==> src/rtl/lsu_dm_port.sv <==
// lsu_dm_port: load/store unit front end for a data memory with one-cycle
// read latency. Accepts one request at a time, drives the memory port, and
// returns sign/zero-extended load data with a single-cycle response pulse.
//
// Ports
//   clk, reset                  clock, synchronous active-high reset
//   req_valid/req_ready         request handshake (ready only in IDLE)
//   req_op                      000 lb 001 lbu 010 lh 011 lhu 100 lw
//                               101 sb 110 sh 111 sw
//   req_addr/req_wdata/req_pc   byte address, store source, instruction PC
//   resp_valid                  one-cycle completion pulse
//   resp_rdata/resp_exc         extended load data / misalignment flag
//   dm_PC/dm_wen/dm_BE/dm_wdata/dm_ren/dm_addr   memory port outputs
//   dm_rdata                    memory read data, one cycle after dm_ren
module lsu_dm_port (
    input  logic        clk,
    input  logic        reset,
    input  logic        req_valid,
    output logic        req_ready,
    input  logic [2:0]  req_op,
    input  logic [31:0] req_addr,
    input  logic [31:0] req_wdata,
    input  logic [31:0] req_pc,
    output logic        resp_valid,
    output logic [31:0] resp_rdata,
    output logic        resp_exc,
    output logic [31:0] dm_PC,
    output logic        dm_wen,
    output logic [3:0]  dm_BE,
    output logic [31:0] dm_wdata,
    output logic        dm_ren,
    output logic [31:0] dm_addr,
    input  logic [31:0] dm_rdata
);

    typedef enum logic [1:0] {IDLE, ISSUE, WAIT, RESP} state_t;

    state_t      state, state_nxt;
    logic [2:0]  op_q;
    logic [1:0]  lo_q;
    logic        accept, misal, store_q;
    logic [3:0]  be_nxt;
    logic [31:0] wd_nxt, load_fmt;
    logic [7:0]  lb_byte;
    logic [15:0] lh_half;

    assign accept  = req_valid & req_ready & ~reset;
    // Stores are 101/110/111; 100 is lw.
    assign store_q = op_q[2] & (|op_q[1:0]);

    // Alignment check on the incoming request.
    always_comb begin
        misal = 1'b0;
        case (req_op)
            3'b010, 3'b011, 3'b110: misal = req_addr[0];
            3'b100, 3'b111:         misal = |req_addr[1:0];
            default:                misal = 1'b0;
        endcase
    end

    // Byte enables and lane-replicated store data for the incoming request.
    always_comb begin
        be_nxt = 4'b0000;
        wd_nxt = 32'h0;
        case (req_op)
            3'b101: begin
                be_nxt = 4'b0001 << req_addr[1:0];
                wd_nxt = {4{req_wdata[7:0]}};
            end
            3'b110: begin
                be_nxt = req_addr[1] ? 4'b1100 : 4'b0011;
                wd_nxt = {2{req_wdata[15:0]}};
            end
            3'b111: begin
                be_nxt = 4'b1111;
                wd_nxt = req_wdata;
            end
            default: ;
        endcase
    end

    // Load lane selection and extension using the captured offset.
    always_comb begin
        lb_byte = dm_rdata[7:0];
        case (lo_q)
            2'd0: lb_byte = dm_rdata[7:0];
            2'd1: lb_byte = dm_rdata[15:8];
            2'd2: lb_byte = dm_rdata[23:16];
            2'd3: lb_byte = dm_rdata[31:24];
            default: ;
        endcase
        lh_half  = lo_q[1] ? dm_rdata[31:16] : dm_rdata[15:0];
        load_fmt = dm_rdata;
        case (op_q)
            3'b000: load_fmt = {{24{lb_byte[7]}}, lb_byte};
            3'b001: load_fmt = {24'h0, lb_byte};
            3'b010: load_fmt = {{16{lh_half[15]}}, lh_half};
            3'b011: load_fmt = {16'h0, lh_half};
            default: load_fmt = dm_rdata;
        endcase
    end

    always_ff @(posedge clk) begin
        if (reset) state <= IDLE;
        else       state <= state_nxt;
    end

    // Strobes and handshake are decoded from state, so a reset edge clears
    // them immediately and abandons any access in flight.
    always_comb begin
        state_nxt  = state;
        req_ready  = 1'b0;
        dm_wen     = 1'b0;
        dm_ren     = 1'b0;
        resp_valid = 1'b0;
        case (state)
            IDLE: begin
                req_ready = 1'b1;
                if (req_valid) state_nxt = misal ? RESP : ISSUE;
            end
            ISSUE: begin
                dm_wen    = store_q;
                dm_ren    = ~store_q;
                state_nxt = store_q ? RESP : WAIT;
            end
            WAIT: state_nxt = RESP;
            RESP: begin
                resp_valid = 1'b1;
                state_nxt  = IDLE;
            end
            default: state_nxt = IDLE;
        endcase
    end

    always_ff @(posedge clk) begin
        if (reset) begin
            op_q       <= 3'b000;
            lo_q       <= 2'b00;
            dm_addr    <= 32'h0;
            dm_PC      <= 32'h0;
            dm_BE      <= 4'h0;
            dm_wdata   <= 32'h0;
            resp_rdata <= 32'h0;
            resp_exc   <= 1'b0;
        end else begin
            if (accept) begin
                op_q     <= req_op;
                lo_q     <= req_addr[1:0];
                dm_addr  <= {req_addr[31:2], 2'b00};
                dm_PC    <= req_pc;
                dm_BE    <= be_nxt;
                dm_wdata <= wd_nxt;
                if (misal) begin
                    resp_rdata <= 32'h0;
                    resp_exc   <= 1'b1;
                end
            end
            if (state == ISSUE && store_q) begin
                resp_rdata <= 32'h0;
                resp_exc   <= 1'b0;
            end
            if (state == WAIT) begin
                resp_rdata <= load_fmt;
                resp_exc   <= 1'b0;
            end
        end
    end

endmodule

==> config.mk <==
export PLATFORM = asap7
export DESIGN_NAME = lsu_dm_port
export DESIGN_NICKNAME = d
export VERILOG_FILES = /design/src/rtl/lsu_dm_port.sv
export SDC_FILE = /design/constraint.sdc
export NUM_CORES = 1
export LEC_CHECK = 0
export BUFFER_PORTS_ARGS = -buffer_cell BUFx2_ASAP7_75t_R
export CORE_MARGIN = 2.5
export CORE_UTILIZATION = 52
export CORNER = BC
export DETAILED_ROUTE_END_ITERATION = 8
export PLACE_DENSITY = 0.83
export RECOVER_POWER = 50
export SLEW_MARGIN = 5
export SYNTH_ARGS = -nofsm -noshare
export SYNTH_HDL_FRONTEND = slang
export SYNTH_SLANG_ARGS = --single-unit
export TNS_END_PERCENT = 5
==> constraint.sdc <==
# times in ps, capacitances in fF
create_clock -name clk -period 263 [get_ports clk]
set_input_delay 26.3 -clock clk [delete_from_list [all_inputs] [get_ports clk]]
set_output_delay 26.3 -clock clk [all_outputs]
set_load 0.5 [all_outputs]
==> results of run 1 <==
[sequential cells by signal (all words and copies together) (netlist names)]
name and count:
dm_BE 4, dm_PC 32, dm_addr 30, dm_wdata 32, lo_q 2, op_q 3
resp_exc 1, resp_rdata 32, state 2
[power breakdown]
part | internal (mW) | total [mW] | switching (mW) | leakage (nW)
sequential | 0.912 | 0.945 | 0.0338 | 22.4
clock | 0.588 | 0.941 | 0.353 | 5.71
combinational | 0.396 | 0.693 | 0.297 | 57.7
[area by class of cell]
type	instances	area, sq um	share of cell area, %
multi-input combinational	431	45.0	33.4
sequential	138	40.2	29.9
timing repair buffer	451	33.4	24.8
inverter	162	7.14	5.30
clock buffer	23	5.22	3.87
tap	98	2.86	2.12
clock inverter	9	0.831	0.617
tie	2	0.0875	0.0649
[repair_timing]
action	in CTS	in global routing
setup buffers	0	0
endpoints found under the hold margin	100	3
hold buffers	162	3
[layer usage]
layer	vias up	GRT usage (%)	share of wire (%)
M1	3491	-	-
M2	4617	19.5	30
M3	745	20.8	46
M4	177	6.49	16
M5	2	4.63	7.8
M6	2	0	0
M7	-	0	0.032
[layout by cell type (no fill, tap or decap), types with 2 or more instances in the layout]
cell type	Yosys	final
AND2x2	32	32
AND3x1	7	7
AND4x1	2	2
AO21x1	34	34
AO221x1	2	2
AO22x1	8	8
AO32x1	32	32
AOI211x1	3	3
AOI21x1	6	6
BUFx10	0	16
BUFx12	0	2
BUFx2	60	434
BUFx24	0	3
BUFx3	1	13
BUFx6f	3	5
DFFHQNx1	138	138
INVx1	161	160
INVx3	0	4
INVx5	0	3
INVx6	0	2
NAND2x1	30	30
NOR2x1	4	4
OA211x2	120	120
OA21x2	25	25
OAI22x1	21	21
OR2x2	88	88
OR3x1	6	6
OR4x1	5	5
TIELOx1	1	2
[worst max-delay path, stage by stage, from the launching register on]
cell and delay (ps):
DFFHQNx1 47, BUFx3 33, NAND2x1 9, OA21x2 14, OR3x1 44, OA211x2 45
OAI22x1 11
[Yosys cell counts (2+ instances only)]
cell type,n
AND2x2,32
AND3x1,7
AND4x1,2
AO21x1,34
AO221x1,2
AO22x1,8
AO32x1,32
AOI211x1,3
AOI21x1,6
BUFx2,60
BUFx6f,3
DFFHQNx1,138
INVx1,161
NAND2x1,30
NOR2x1,4
OA211x2,120
OA21x2,25
OAI22x1,21
OR2x2,88
OR3x1,6
OR4x1,5
[per-stage QoR]
step           cell area (sq um)  util [%]
2_1_floorplan               97.3         -
3_3_place_gp                 117      64.9
3_5_place_dp                 117      64.9
4_1_cts                      135      74.8
5_1_grt                      135      74.9
6_report                     135      74.9
[cell families after synthesis]
family	count (synthesis)	share of synthesized area (%)
flip-flops	138	41.4
other	1	0.0450
XOR/XNOR	1	0.165
AND/OR/NAND/NOR	178	16.3
buffers and inverters	226	12.4
AO/OA/AOI/OAI	252	29.8
[worst paths after layout]
kind | startpoint | end | slack [ps] | cells after the start
setup / recovery | lo_q[1] | resp_rdata[25] | 38 | 6
hold / removal | req_valid | state[0] | 1 | 3
setup reg to reg | lo_q[1] | resp_rdata[25] | 38 | 6
hold reg to reg | resp_rdata[22] | resp_rdata[22] | 36 | 1
==> results.md, run 1 <==
- Status: finished, final reports clean
- Initial Utilization: 54.0%
- Max Clk Rate: 4.45 GHz
- Unique masters post-synth: 30
- Clock transition at path regs: 12 ps
- Fin. Hold Viols: 0
- Max-slew violations: 0
- Hold_ws: 1.10 ps
- Largest cells by area after synthesis: DFFHQNx1, OA211x2, OR2x2
- Leak pwr: 85.8 nW
- DR WL M3: 1.43 mm
- Row cnt: 49
- WL/cell: 2.37 microns
- Finish-stage setup viols: 0
- RePlAce Congestion: 0.563
- Post-Syn Instances: 796
- Htree depth: 4
- GR Overflow Total: 0
- Core area: 180 sq um
- CTS tree: built
- I/O pin cnt: 271
- All-Layer GR Usage: 10.5%
- Clock tree buffer depth: 2
- Seq/Total Area, Yosys: 41.4%
- IO buf count: 268
- DRT M2 WL: 946 microns
- Die Span Y: 18.7 microns
- Initial drt markers: 210
- Antenna diodes: 0
- Worst-Margin Slew: 142 ps
- Fin crit period: 225 ps
- Unrepaired setup endpoints after global routing: false
- CP Data Required Time: 310 ps
- Post-DP HPWL: 2.20 mm
- Final WS setup: 38.5 ps
- Fin crit share: 85.4%
- Fillers: 827
- Placed insts: 1117
- Syn avg cell area: 0.122 sq um
- Max VDD drop: 7470 uV
- Share of layout cells above drive strength 1: 61.9%
- First-pass GRT wire length: 4.60 mm
- Total Wirelength: 3.11 mm
- Synth Warn #: 1
- Pwr Total: 2.58 mW
- Worst setup skew after layout: 3.24 ps
- CP Data Arrival Time: 272 ps
- Worst setup EP type: register
- Setup TNS: 0 ps
- Post-DRT Antenna Nets: 0
- # clock sinks: 138
- Hold Path Class: in2reg
- Number of global-route vias before repair: 8511
- Worst-skew pair later-pin latency: 61 ps
- Top cell type's share of synthesized area: 41.4%
- Number of gates resized after CTS: 0
- DRC violations left: 0
- Power per Cell Area: 19100 nW/um^2
- Area grow syn2layout: 38.5%
- Critical path startpoint category: register
- Seq cells post-synth: 138
- M4 wire length: 497 microns
- First-pass DRT Iterations: 4
- Worst rel slew slack: 55.6%
- Dpl ws: 47.2 ps
- Die width: 18.7 microns
- Vias/cell: 6.88
- TritonCTS Buffers: 17
- Post-Layout Cell Count: 1314
- Largest net degree at the start of global routing: 104
- Ys flop type: DFFHQNx1
- Nets: 1337
- Die area: 349 sq um
- Mapped Area: 97.3 sq um
- Post-synth ARST share: 0%
- Via count: 9034
- Cell accounting for the most synthesized area: DFFHQNx1
- Max_cap viols: 0
- Root Buffer: BUFx4
- Critical path type: reg2reg
- Crit path max fanout: 21
Note: power is estimated with default switching activity, not from simulation.
==> inputs of run 2 (changes only) <==
- CORE_UTILIZATION: 52 -> 47
- CTS_CLUSTER_SIZE: not set -> 30
- PLACE_DENSITY: 0.83 -> 0.79
- clock period: 263 -> 180 ps (I/O delays scaled with it)
==> results.md, run 2 (same netlist as run 1, synthesis figures left out) <==
- Status: finished, violations left
- Violated checks: negative setup slack
- Post-DRT Antenna Nets: 0
- Hold_ws: 3.80 ps
- # clock sinks: 138
- Worst-skew pair later-pin latency: 61 ps
- Clock tree buffer depth: 2
- Critical-path cell list: NAND2x1, OA211x2, OR4x1, OA211x2, OAI22x1
- Row cnt: 52
- Max Clk Rate: 5.35 GHz
- Worst rel slew slack: 77.0%
- Leak pwr: 95.8 nW
- Setup TNS: -112 ps
- Max-slew violations: 0
- Via count: 9873
- Fin crit period: 187 ps
- First-pass DRT Iterations: 5
- Fin crit share: 104%
- Finish-stage setup viols: 31
- First-pass GRT wire length: 4.91 mm
- Die width: 19.4 microns
- TritonCTS Buffers: 17
- Max VDD drop: 14300 uV
- Root Buffer: BUFx4
- Die area: 376 sq um
- GR Overflow Total: 0
- Area grow syn2layout: 51.7%
- Largest stage delay on the critical path: 50 ps
- Fin. Hold Viols: 0
- RePlAce Congestion: 0.563
- Initial drt markers: 268
- Critical path startpoint category: register
- Core area: 201 sq um
- WL/cell: 2.31 microns
- Clock transition at path regs: 13 ps
- Worst-Margin Slew: 73.7 ps
- CP most frequent cell: OA211x2
- Final WS setup: -7.03 ps
- R2R Setup Slk: -7 ps
- Dpl ws: -21.6 ps
- Largest regs: dm_PC (32), dm_wdata (32), resp_rdata (32)
- Reg-to-reg endpoint: resp_rdata[30]
- Nets: 1489
- CP Data Arrival Time: 237 ps
- Total Wirelength: 3.40 mm
- Vias/cell: 6.71
- Share of layout cells above drive strength 1: 66.7%
- Max_cap viols: 0
- Power per Cell Area: 25800 nW/um^2
- Initial Utilization: 48.4%
- CTS tree: built
- Crit path launch: lo_q[0]
- Worst setup EP type: register
- Critical Path End: resp_rdata[30]
- Crit path max fanout: 6
- Post-DP HPWL: 2.26 mm
- Post-Layout Cell Count: 1472
- Htree depth: 4
- Worst setup skew after layout: 2.86 ps
- IO buf count: 268
- Unrepaired setup endpoints after global routing: true
- Commonest cells after routing, fill and taps aside: BUFx2, INVx1, DFFHQNx1, OA211x2, OR2x2
- I/O pin cnt: 271
- FF-to-FF path depth: 5
- All-Layer GR Usage: 10.2%
- Number of global-route vias before repair: 8965
- Placed insts: 1153
- Largest net degree at the start of global routing: 66
- Hold Path Class: in2reg
- CP max-delay cell: DFFHQNx2
- Pwr Total: 3.80 mW
- Die Span Y: 19.4 microns
- Antenna diodes: 0
- Critical path type: reg2reg
- R2r startpoint: lo_q[0]
- CP Data Required Time: 230 ps
- DRC violations left: 0
- Most common cell after layout, fill and taps aside: BUFx2
[run 2: worst min path at each step]
stage / start / end / slack [ps] / cells past startpoint
after floorplan: reset / dm_BE[1] / 13 / 1
after global placement: reset / dm_BE[1] / 35 / 2
after detailed placement: reset / dm_BE[2] / 35 / 2
after CTS: dm_rdata[28] / resp_rdata[28] / -12 / 4
after global routing: dm_rdata[28] / resp_rdata[28] / 0.07 / 5
final: dm_rdata[6] / resp_rdata[6] / 4 / 5
[run 2: per-stage QoR]
| stage | area (sq um) | util (%) |
|---|---|---|
| after detailed placement | 120 | 59.7 |
| after global routing | 148 | 73.5 |
| after floorplan | 97.4 | - |
| after CTS | 144 | 71.9 |
| after global placement | 120 | 59.7 |
| final | 148 | 73.5 |
[run 2: power by group]
group / switching (mW) / internal, mW / total, mW
combinational: 0.485 / 0.685 / 1.17
clock: 0.550 / 0.700 / 1.25
sequential: 0.0492 / 1.33 / 1.38
[run 2: critical path, delay by kind of cell, from the launching register on]
family,cells,cell delay (ps)
flip-flops,1,50
AO/OA/AOI/OAI,3,77
AND/OR/NAND/NOR,2,47
[run 2: cell type report]
| class | count | area (sq um) |
|---|---|---|
| Clock buffer | 20 | 4.16 |
| Clock inverter | 12 | 1.65 |
| Fill cell | 883 | 53.3 |
| Inverter | 162 | 7.17 |
| Multi-Input combinational cell | 434 | 45.5 |
| Sequential cell | 138 | 40.3 |
| Tap cell | 104 | 3.03 |
| Tie cell | 2 | 0.0875 |
| Timing Repair Buffer | 600 | 45.7 |
[run 2: layer usage]
| metal | track usage, % | routed length (microns) | vias to the layer above |
|---|---|---|---|
| M1 | - | - | 3804 |
| M3 | 20.1 | 1610 | 837 |
| M2 | 18.7 | 1040 | 5072 |
| M4 | 7.37 | 556 | 160 |
| M7 | 0 | 0 | - |
| M6 | 0 | 0 | 0 |
| M5 | 3.90 | 204 | 0 |
[run 2: timing repair]
item / 4_1_cts / 5_1_grt
cloned: 3 / 1
pin swaps: 10 / 9
resized for setup: 10 / 10
endpoints found under the hold margin: 133 / 36
setup buffers: 8 / 1
hold buffers: 240 / 34
endpoints found under the setup margin: 26 / 75
==> inputs of run 3 (changes only) <==
- SETUP_SLACK_MARGIN: not set -> 50.0
==> results.md, run 3 (same netlist as run 1, synthesis figures left out) <==
- Leak pwr: 97.6 nW
- Switching power: 1.09 mW
- Row cnt: 52
- IO buf count: 268
- Setup TNS: -98.1 ps
- Clock tree buffer depth: 2
- Initial drt markers: 335
- Crit path max fanout: 3
- Largest stage delay on the critical path: 41 ps
- Worst setup skew after layout: 3.01 ps
- Die area: 376 sq um
- Antenna diodes: 0
- Final design utilization: 74.1%
- Share of layout cells above drive strength 1: 66.8%
- Fin crit share: 104%
- Largest regs: dm_PC (32), dm_wdata (32), resp_rdata (32)
- Via count: 9885
- Number of global-route vias before repair: 9144
- Max VDD drop: 10700 uV
- Clock network power share: 33.8%
- Most common cell after layout, fill and taps aside: BUFx2
- CTS tree: built
- DRC violations left: 0
- Total Wirelength: 3.50 mm
- Largest net degree at the start of global routing: 42
- RePlAce Congestion: 0.555
- M2 usage: 19.5%
- M4 Resource Use GR: 6.39%
- I/O pin cnt: 271
- All-Layer GR Usage: 10.4%
- TritonCTS Buffers: 17
- CP Data Required Time: 162 ps
- Final WS setup: -6.76 ps
- Max_cap viols: 0
- Commonest cells after routing, fill and taps aside: BUFx2, INVx1, DFFHQNx1, OA211x2, BUFx3
- Internal Power: 2.76 mW
- Die width: 19.4 microns
- Worst rel slew slack: 71.4%
- Core area: 201 sq um
- Max-slew violations: 0
- Combinational share of power: 30.4%
- Sequential share of power: 35.8%
- Root Buffer: BUFx4
- Die Span Y: 19.4 microns
- Critical path type: reg2out
- Max Clk Rate: 5.35 GHz
- Busiest grt layer: M3
- Global-route M3 utilization: 20.4%
- Post-DP HPWL: 2.28 mm
- CP delay by family, top: flip-flops
- Htree depth: 4
- WL/cell: 2.38 microns
- Fin crit period: 187 ps
- Worst-skew pair later-pin latency: 61 ps
- Unrepaired setup endpoints after global routing: true
- Fin. Hold Viols: 0
- Area grow syn2layout: 53.1%
- Sw Share: 28.4%
- First-pass DRT Iterations: 4
- Critical-path cell list: AO21x1, OR3x1, INVx1, BUFx3
- Violated checks: negative setup slack
- GR Overflow Total: 0
- CP Data Arrival Time: 169 ps
- First-pass GRT wire length: 5.02 mm
- Worst Path Buf+Inv: 2
- CP max-delay cell: DFFHQNx1
- # clock sinks: 138
- Nets: 1485
- Finish-stage setup viols: 30
- Critical path startpoint category: register
- Status: finished, violations left
- Worst-Margin Slew: 91.6 ps
- Initial Utilization: 48.4%
- Worst setup EP type: primary output
- Vias/cell: 6.73
- Post-DRT Antenna Nets: 0
- Hold Path Class: in2reg
- Clock transition at path regs: 12 ps
- Power per Cell Area: 25900 nW/um^2
==> run 3: changes by cell type in the layout (fill, tap and decap cells not counted), moves of 2 or more <==
cell,delta
AO22x1,-3
BUFx12f,-2
BUFx6f,+3
BUFx2,-67
BUFx3,+62
CKINVDCx6p67,+2
AO22x2,+3
AND2x2,-2
AND2x4,+2
==> run 3: stage by stage <==
stage / setup WS, ps / power, mW / cell area, sq um / hold WS, ps / cells
4_1_cts: -8.67 / 3.84 / 147 / -1.45 / 1435
2_1_floorplan: -13.4 / 2.09 / 97.4 / 13.3 / 797
5_1_grt: -15.2 / 3.94 / 149 / -0.409 / 1468
3_3_place_gp: -20.1 / 2.37 / 120 / 35.2 / 1153
6_report: -6.76 / 3.86 / 149 / 2.08 / 1468
3_5_place_dp: -21.4 / 2.38 / 120 / 35.4 / 1153
==> run 3: power by group through the flow <==
stage | registers (mW) | clock network, mW | logic, mW
3_3_place_gp | 1.41 | 0 | 0.959
6_report | 1.38 | 1.30 | 1.17
5_1_grt | 1.38 | 1.34 | 1.22
2_1_floorplan | 1.41 | 0 | 0.681
4_1_cts | 1.38 | 1.30 | 1.16
3_5_place_dp | 1.41 | 0 | 0.967
==> run 3: repair_timing <==
action / CTS / global route
endpoints found under the setup margin: 271 / 272
hold buffers: 240 / 32
hold endpoints to repair: 132 / 32
resized for setup: 150 / 8
setup buffers: 7 / 0
pin swaps: 97 / 59
cloned: 3 / 1
==> run 3: per-layer routing <==
layer / routed length, microns / vias up
M1: - / 3796
M2: 1060 / 5052
M3: 1640 / 834
M4: 526 / 201
M5: 266 / 2
M6: 0 / 0
M7: 0 / -
==> run 3: worst reg2reg max path, stage delays in order (launching register included) <==
cell	delay (ps)
DFFHQNx2	50
NAND2x1	8
OA211x2	33
OR4x1	39
OA211x2	33
OAI22x1	11
==> run 3: worst paths after layout <==
kind | startpoint | endpoint | slack [ps] | depth (start not counted)
setup / recovery | op_q[1] | dm_wen | -7 | 4
hold / removal | req_addr[31] | dm_addr[31] | 2 | 4
setup reg to reg | lo_q[0] | resp_rdata[8] | -6 | 5
hold reg to reg | resp_rdata[24] | resp_rdata[24] | 36 | 1
==> run 3: area by class of cell <==
type	instances	area [sq um]
fillers	895	52.0
repair buffers	596	46.3
multi-input cells	434	45.6
flip-flops and latches	138	40.3
inverters	162	7.17
clock buffers	21	4.43
well taps	104	3.03
clock inverters	11	2.01
tie cells	2	0.0875
